`config.mk`:
```
export PLATFORM = asap7
export DESIGN_NAME = msk_hamming_match
export DESIGN_NICKNAME = d
export VERILOG_FILES = /design/src/rtl/msk_chk_pkg.sv /design/src/rtl/msk_hamming_match.sv
export SDC_FILE = /design/constraint.sdc
export NUM_CORES = 1
export LEC_CHECK = 0
export BUFFER_PORTS_ARGS = -buffer_cell BUFx2_ASAP7_75t_R
export CAP_MARGIN = 20
export CORE_MARGIN = 1.5
export CORE_UTILIZATION = 48
export CORNER = BC
export DETAILED_ROUTE_END_ITERATION = 10
export PLACE_DENSITY = 0.95
export SYNTH_ARGS = -nofsm -noshare
export SYNTH_HDL_FRONTEND = slang
export SYNTH_SLANG_ARGS = --single-unit
```
`constraint.sdc`:
```
# times in ps, capacitances in fF
create_clock -name vclk -period 660
set_input_delay 33 -clock vclk [all_inputs]
set_output_delay 33 -clock vclk [all_outputs]
set_load 1 [all_outputs]
```
`src/rtl/msk_chk_pkg.sv`:
```
`default_nettype none
// +----------------------------------------------------------------------------+
// | Module      : msk_chk_pkg                                                  |
// | Description : Shared types, default reference pattern and popcount helper  |
// |               for the MSK pattern checker.                                 |
// | Revision    : 1.0 - initial release                                        |
// +----------------------------------------------------------------------------+
package msk_chk_pkg;

    typedef enum logic [1:0] {
        ST_SEARCH = 2'd0,
        ST_VERIFY = 2'd1,
        ST_LOCKED = 2'd2
    } chk_state_t;

    // Widest vector the popcount helper accepts; narrower callers zero-extend.
    localparam int POPCNT_MAX_W = 256;

    localparam logic [255:0] FIXED_DATA_DEFAULT =
        256'h90103c5a_e7b2419d_6f08c3a1_5d2e94b7_0c61f8d3_a24e7b19_c85f30e6_ffa50ffe;

    function automatic int unsigned popcount(input logic [POPCNT_MAX_W-1:0] v);
        int unsigned cnt;
        cnt = 0;
        for (int i = 0; i < POPCNT_MAX_W; i++) begin
            cnt = cnt + 32'(v[i]);
        end
        return cnt;
    endfunction

endpackage
`default_nettype wire

```
`src/rtl/msk_hamming_match.sv`:
```
`default_nettype none
// +----------------------------------------------------------------------------+
// | Module      : msk_hamming_match                                            |
// | Description : Combinational Hamming-distance comparator of a received      |
// |               window against a reference word, with tolerance threshold.   |
// | Revision    : 1.0 - initial release                                        |
// +----------------------------------------------------------------------------+
module msk_hamming_match
    import msk_chk_pkg::*;
#(
    parameter int SYNC_W   = 32,
    parameter int SYNC_TOL = 0
) (
    input  logic [SYNC_W-1:0]            i_window,
    input  logic [SYNC_W-1:0]            i_pattern,
    output logic                         o_match,
    output logic [$clog2(SYNC_W+1)-1:0]  o_dist
);

    localparam int c_dist_w = $clog2(SYNC_W+1);

    logic [POPCNT_MAX_W-1:0] w_diff_ext;
    int unsigned             w_cnt;

    always_comb begin
        w_diff_ext               = '0;
        w_diff_ext[SYNC_W-1:0]   = i_window ^ i_pattern;
        w_cnt                    = popcount(w_diff_ext);
    end

    assign o_match = (w_cnt <= $unsigned(SYNC_TOL));
    assign o_dist  = c_dist_w'(w_cnt);

endmodule
`default_nettype wire

```
==> run metrics, run 1 <==
layout cell share with drive strength beyond 1 approximately three fifths; Period minus WS final between 500 and 600 ps; fin crit share between 80% and 90%; synthesized area about 16 µm²; clkbuf count 0; Layout Nets slightly below 300; Critical Path Source Type input port; number of global-route vias before repair 1448; sequential-to-total area share from yosys stat 0%; FF/Latch Area 0 µm²; global-route usage over all layers 5.562%; Worst Tran Pin Value 63.54 ps; Chip Width 8.735 µm; hold_buf cts 0; Mapped Cells ~130; RD Place Congestion 0.4953; Seq cells 0; GR Overflow Total 0; die area 76.30 µm²; syn avg cell area roughly 0.12 µm²; I/O pins 71; crit path cell chain BUFx2 -> XNOR2x2 -> FAx1 -> FAx1 -> FAx1 -> FAx1 -> INVx1 -> FAx1 -> INVx1 -> FAx1 -> INVx1 -> FAx1 -> XNOR2x2 -> XNOR2x2 -> NOR3x1 -> AND4x2 -> BUFx2; leading area contributor after synthesis FAx1; Pre-antenna DRT Iters 2; synthesis-to-layout area growth 40.17%; post-synth top area share between 30% and 40%; Resized cells post-CTS 0; synth warn 1; crit path kind in2out; count of pins over their slew limit 0; hold path depth 5; Hold WC Path Type in2out; largest cells by area after synthesis FAx1 31%, XOR2x2 30%, INVx1 11%, XNOR2x2 9.1%, MAJx2 2.5%; routed wl M3 roughly 160 µm; Critical Path Max Stage Delay approximately 62 ps; 1st-iter DRT viols 13; distinct cell type count after synthesis 22; detailed placement HPWL around 350 µm; unrepaired setup endpoints after global routing no; DRC viols 0; Slew Limit Headroom 80.14%; IO Port Bufs 71; post-CTS setup buffers 0; first-pass GRT wire length roughly 580 µm; routed wl M4 between 60 and 70 µm; final wirelength 327 µm; Die Y approximately 8.7 µm; status completed; max-cap viol count 0; pin count of the biggest net entering global routing 5; Detail Route Antenna Nets 0; # rows 20; wire length on M2 ~70 µm; Setup crit end kind primary output; syn nets between 200 and 250; CP Capture Point o_match; WP data arrival around 540 ps; final setup violation count 0; WP data required roughly 630 ps; vias ~1.2k; Antenna Cells 0; most frequent CP cell FAx1; vias per cell 4.958; CP Launch Point i_window[7]; core box area roughly 30 µm²; Worst path slowest cell FAx1; Initial Utilization 51.57%; CP Max Fanout 4; setup TNS 0 ps; fmax ~1.7 GHz; DR WL/cell 1.368 µm; final-report hold violation count 0
-- through the flow --
stage / area, µm² / setup WS (ps) / hold slack, ps / util [%] / instances
finish: 22.13 / 82.26 / 129.9 / 72.29 / 239
global route: 22.13 / 53.83 / 131.9 / 72.29 / 239
CTS: 22.13 / 77.14 / 130.0 / 72.29 / 239
detailed placement: 22.13 / 78.03 / 130.0 / 72.29 / 239
global placement: 22.13 / 91.30 / 129.9 / 72.29 / 239
floorplan: 15.79 / 134.0 / 102.7 / - / 128
-- worst min-delay path by stage --
stage	start	endpoint	slack, ps
2_1_floorplan	i_pattern[2]	o_dist[0]	103
3_3_place_gp	i_window[2]	o_dist[0]	130
3_5_place_dp	i_window[2]	o_dist[0]	130
4_1_cts	i_window[2]	o_dist[0]	130
5_1_grt	i_window[2]	o_dist[0]	132
6_report	i_window[2]	o_dist[0]	130
-- worst max-delay path: cells and delay by family --
kind | cells | cell delay, ps
buf+inv | 5 | 70
simple gates | 2 | 35
fa+ha+maj | 7 | 325
xor+xnor | 3 | 80
-- kinds of logic (layout without fill, tap and decap cells) --
family	Yosys count	count (layout)	synth area share (%)
AO/OA/AOI/OAI	4	4	4.063
buffers and inverters	41	112	11.36
adder cells (fa/ha/maj)	27	27	33.52
XOR/XNOR	40	40	40.72
AND/OR/NAND/NOR	16	16	10.34
-- layout by cell type (no fill, tap or decap), types with 3 or more instances in the layout --
cell type,count
AND2x2,3
BUFx2,71
FAx1,24
INVx1,41
MAJx2,3
NAND2x1,3
XNOR2x2,9
XOR2x2,30
-- final cells by class --
| class | instances | area (µm²) |
|---|---|---|
| Fill cell | 164 | 8.486 |
| Inverter | 41 | 1.793 |
| Multi-Input combinational cell | 87 | 14.00 |
| Tap cell | 40 | 1.166 |
| Timing Repair Buffer | 71 | 5.176 |
-- synth_stat cells (3+ instances only) --
master	count
INVx1	41
FAx1	24
XOR2x2	30
XNOR2x2	9
NAND2x1	3
MAJx2	3
AND2x2	3
-- per-layer routing --
| metal | vias to the layer above | GRT usage, % | part of all wire (%) |
|---|---|---|---|
| M2 | 590 | 7.747 | 21 |
| M3 | 94 | 12.40 | 49 |
| M6 | 0 | 0 | 0 |
| M5 | 0 | 2.470 | 11 |
| M4 | 42 | 4.548 | 19 |
| M7 | - | 0 | 0 |
| M1 | 459 | - | - |
Power of run 1 is not shown: default switching activity piles up to over one toggle a cycle in this logic, so the estimate is an artifact.
==> inputs of run 2 (changes only) <==
--- a/config.mk
+++ b/config.mk
@@ -7,6 +7,7 @@
 export LEC_CHECK = 0
 export BUFFER_PORTS_ARGS = -buffer_cell BUFx2_ASAP7_75t_R
 export CAP_MARGIN = 20
+export CORE_ASPECT_RATIO = 1.1
 export CORE_MARGIN = 1.5
 export CORE_UTILIZATION = 48
 export CORNER = BC
==> run 2 against run 1 <==
  * Via count fell by 0.17%
  * Core utilization decreased by 0.53 points
  * Global-route usage is 0.19 points higher
  * Setup slack improved by 6.3 ps
==> run metrics, run 2 (synthesized netlist as in run 1, its figures left out) <==
Antenna Cells 0; crit path kind in2out; hold_buf cts 0; GR Overflow Total 0; post-CTS setup buffers 0; fin crit share between 80% and 90%; global-route usage over all layers 5.749%; vias between 1k and 1.5k; wire length on M2 85 µm; Initial Utilization between 50% and 60%; synthesis-to-layout area growth 40.54%; layout cell share with drive strength beyond 1 a little over 60%; die area around 76 µm²; Detail Route Antenna Nets 0; routed wl M3 approximately 150 µm; WP data required roughly 630 ps; Final Cell Area between 20 and 25 µm²; FF/Latch Area 0 µm²; fmax about 1.7 GHz; unrepaired setup endpoints after global routing no; Die Y between 9 and 10 µm; CP Max Fanout 4; Chip Width 8.468 µm; Pre-antenna DRT Iters 2; WP data arrival approximately 540 ps; DR WL/cell 1.419 µm; area post-placement 22.19 µm²; Resized cells post-CTS 0; CP Launch Point i_window[7]; CP Capture Point o_match; final wirelength 342 µm; Setup crit end kind primary output; Period minus WS final between 500 and 600 ps; Hold WC Path Type in2out; max-cap viol count 0; final setup violation count 0; Seq cells 0; IO Port Bufs 71; routed wl M4 50 µm; core box area roughly 31 µm²; commonest non-fill, non-tap cells in the layout 71 x BUFx2, 41 x INVx1, 30 x XOR2x2; setup TNS 0 ps; Critical Path Source Type input port; Worst Hold Launch i_window[2]; Slew Limit Headroom ~80%; count of pins over their slew limit 0; detailed placement HPWL ~360 µm; number of global-route vias before repair between 1k and 1.5k; clkbuf count 0; final-report hold violation count 0; Layout Nets about 290; pin count of the biggest net entering global routing 5; commonest non-fill, non-tap cell in the layout BUFx2; DRC viols 0; first-pass GRT wire length 577 µm; Worst Tran Pin Value roughly 64 ps; # rows 21; final core occ a little under three quarters; vias per cell approximately 5; RD Place Congestion 0.4974; status completed; 1st-iter DRT viols 8; I/O pins 71
run 2: cell counts in the layout (fill, tap and decap cells not counted):
No cell type changed its count.
run 2: final cells by class:
type / instances / area, µm²
fill: 155 / 8.733
inverter: 41 / 1.793
multi-input combinational: 87 / 14.00
tap: 42 / 1.225
timing repair buffer: 71 / 5.176
run 2: how the worst min path moves through the flow:
stage,endpoint,slack (ps),cells past startpoint
6_report,o_dist[0],129,5
4_1_cts,o_dist[0],130,5
5_1_grt,o_dist[0],132,5
3_5_place_dp,o_dist[0],130,5
3_3_place_gp,o_dist[0],129,5
2_1_floorplan,o_dist[0],103,3
run 2: critical path: stages:
cell     delay, ps
BUFx2           11
XNOR2x2         27
FAx1            54
FAx1            42
FAx1            63
FAx1            58
INVx1           14
FAx1            30
INVx1           13
FAx1            45
INVx1           17
FAx1            28
XNOR2x2         27
XNOR2x2         27
NOR3x1          10
AND4x2          25
BUFx2           14
run 2: routing by layer:
metal  up-vias  global-route usage [%]
M1         460                       -
M2         587                   9.118
M3          95                   11.72
M4          39                   3.763
M5           2                   3.797
M6           0                       0
M7           -                       0
run 2: metrics by stage:
step,setup WS (ps),hold WS (ps),instances
final,88.56,128.9,241
after global routing,65.06,131.5,241
after detailed placement,85.76,129.5,241
after global placement,93.32,129.2,241
after CTS,84.66,129.5,241
after floorplan,134.0,102.7,128
Power of run 2 is left out for the same reason.
==> inputs of run 3 (changes only) <==
--- a/config.mk
+++ b/config.mk
@@ -13,6 +13,8 @@
 export CORNER = BC
 export DETAILED_ROUTE_END_ITERATION = 10
 export PLACE_DENSITY = 0.95
+export RECOVER_POWER = 100
+export SLEW_MARGIN = 20
 export SYNTH_ARGS = -nofsm -noshare
 export SYNTH_HDL_FRONTEND = slang
 export SYNTH_SLANG_ARGS = --single-unit
==> run 3 against run 2 <==
  * Global-route usage did not move
  * Cell count unchanged
  * Worst hold slack unchanged
  * First-iteration DRC count stayed put
  * Die area stayed put
  * Clock-buffer cell count unchanged
==> run metrics, run 3 (synthesized netlist as in run 1, its figures left out) <==
status completed; WP data arrival between 500 and 600 ps; IO Port Bufs between 70 and 80; detailed placement HPWL about 360 µm; fmax 1.750 GHz; Pre-antenna DRT Iters 2; RD Place Congestion just under 0.5; hold_buf cts 0; first-pass GRT wire length between 500 and 600 µm; vias 1182; Period minus WS final about 570 ps; number of global-route vias before repair 1452; Slew Limit Headroom between 70% and 80%; CP Max Fanout 4; pin count of the biggest net entering global routing 5; max-cap viol count 0; Die Y approximately 9 µm; final-report hold violation count 0; commonest non-fill, non-tap cell in the layout BUFx2; Critical Path Source Type input port; Setup crit end kind primary output; synthesis-to-layout area growth 40.17%; global-route usage over all layers under 10%; Chip Width 8.468 µm; Final Non-Filler Cells around 240; Antenna Cells 0; crit path kind in2out; Initial Utilization between 50% and 60%; DR WL/cell roughly 1.4 µm; FF/Latch Area 0 µm²; I/O pins between 70 and 80; GR Overflow Total 0; Layout Nets 289; clkbuf count 0; die area approximately 76 µm²; Resized cells post-CTS 0; final setup violation count 0; Worst Tran Pin Value 64.36 ps; Hold WC Path Type in2out; WP data required approximately 630 ps; unrepaired setup endpoints after global routing no; fin crit share ~87%; vias per cell 4.905; post-CTS setup buffers 0; Detail Route Antenna Nets 0; count of pins over their slew limit 0; commonest non-fill, non-tap cells in the layout 71 x BUFx2, 41 x INVx1, 30 x XOR2x2; final wirelength approximately 340 µm; setup TNS 0 ps; Multi-input gate area 13.94 µm²; # rows 21; 1st-iter DRT viols 8; Seq cells 0; layout cell share with drive strength beyond 1 60.80%; core box area 30.92 µm²; DRC viols 0; fillcell total between 150 and 200; placed cell count around 240
[run 3: changes by cell type in the layout (fill, tap and decap cells not counted)]
cell / previous run / this run
NAND2x2: 1 / 0
NAND2x1: 3 / 4
[run 3: layout make-up]
type,instances,share of cell area (%)
timing repair buffer,71,23.39
multi-input combinational,87,62.98
tap,42,5.534
inverter,41,8.103
[run 3: worst max-delay path, cell delays in order]
cell and delay, ps:
BUFx2 11, XNOR2x2 27, FAx1 54, FAx1 42, FAx1 63, FAx1 58
INVx1 14, FAx1 30, INVx1 13, FAx1 45, INVx1 17, FAx1 28
XNOR2x2 27, XNOR2x2 27, NOR3x1 10, AND4x2 25, BUFx2 14
[run 3: final timing paths]
check / from / endpoint / slack, ps / cells after the start
worst max-delay path: i_window[7] / o_match / 89 / 17
worst min-delay path: i_window[2] / o_dist[0] / 129 / 5
[run 3: per-stage QoR]
step | instance area (µm²) | hold slack, ps | utilization [%] | worst slack [ps]
global placement | 22.19 | 129.2 | 71.76 | 93.32
CTS | 22.19 | 129.5 | 71.76 | 84.66
floorplan | 15.79 | 102.7 | - | 134.0
global route | 22.13 | 131.5 | 71.57 | 65.06
detailed placement | 22.19 | 129.5 | 71.76 | 85.76
finish | 22.13 | 128.9 | 71.57 | 88.56
[run 3: per-layer routing]
layer / GRT usage (%) / wire, µm / part of all wire, % / up-vias
M1: - / - / - / 460
M2: 9.118 / 85 / 25 / 586
M3: 11.72 / 152 / 44 / 95
M4: 3.763 / 50 / 15 / 39
M5: 3.797 / 52 / 15 / 2
M6: 0 / 0 / 0 / 0
M7: 0 / 0 / 0 / -
Power of run 3 is left out for the same reason.
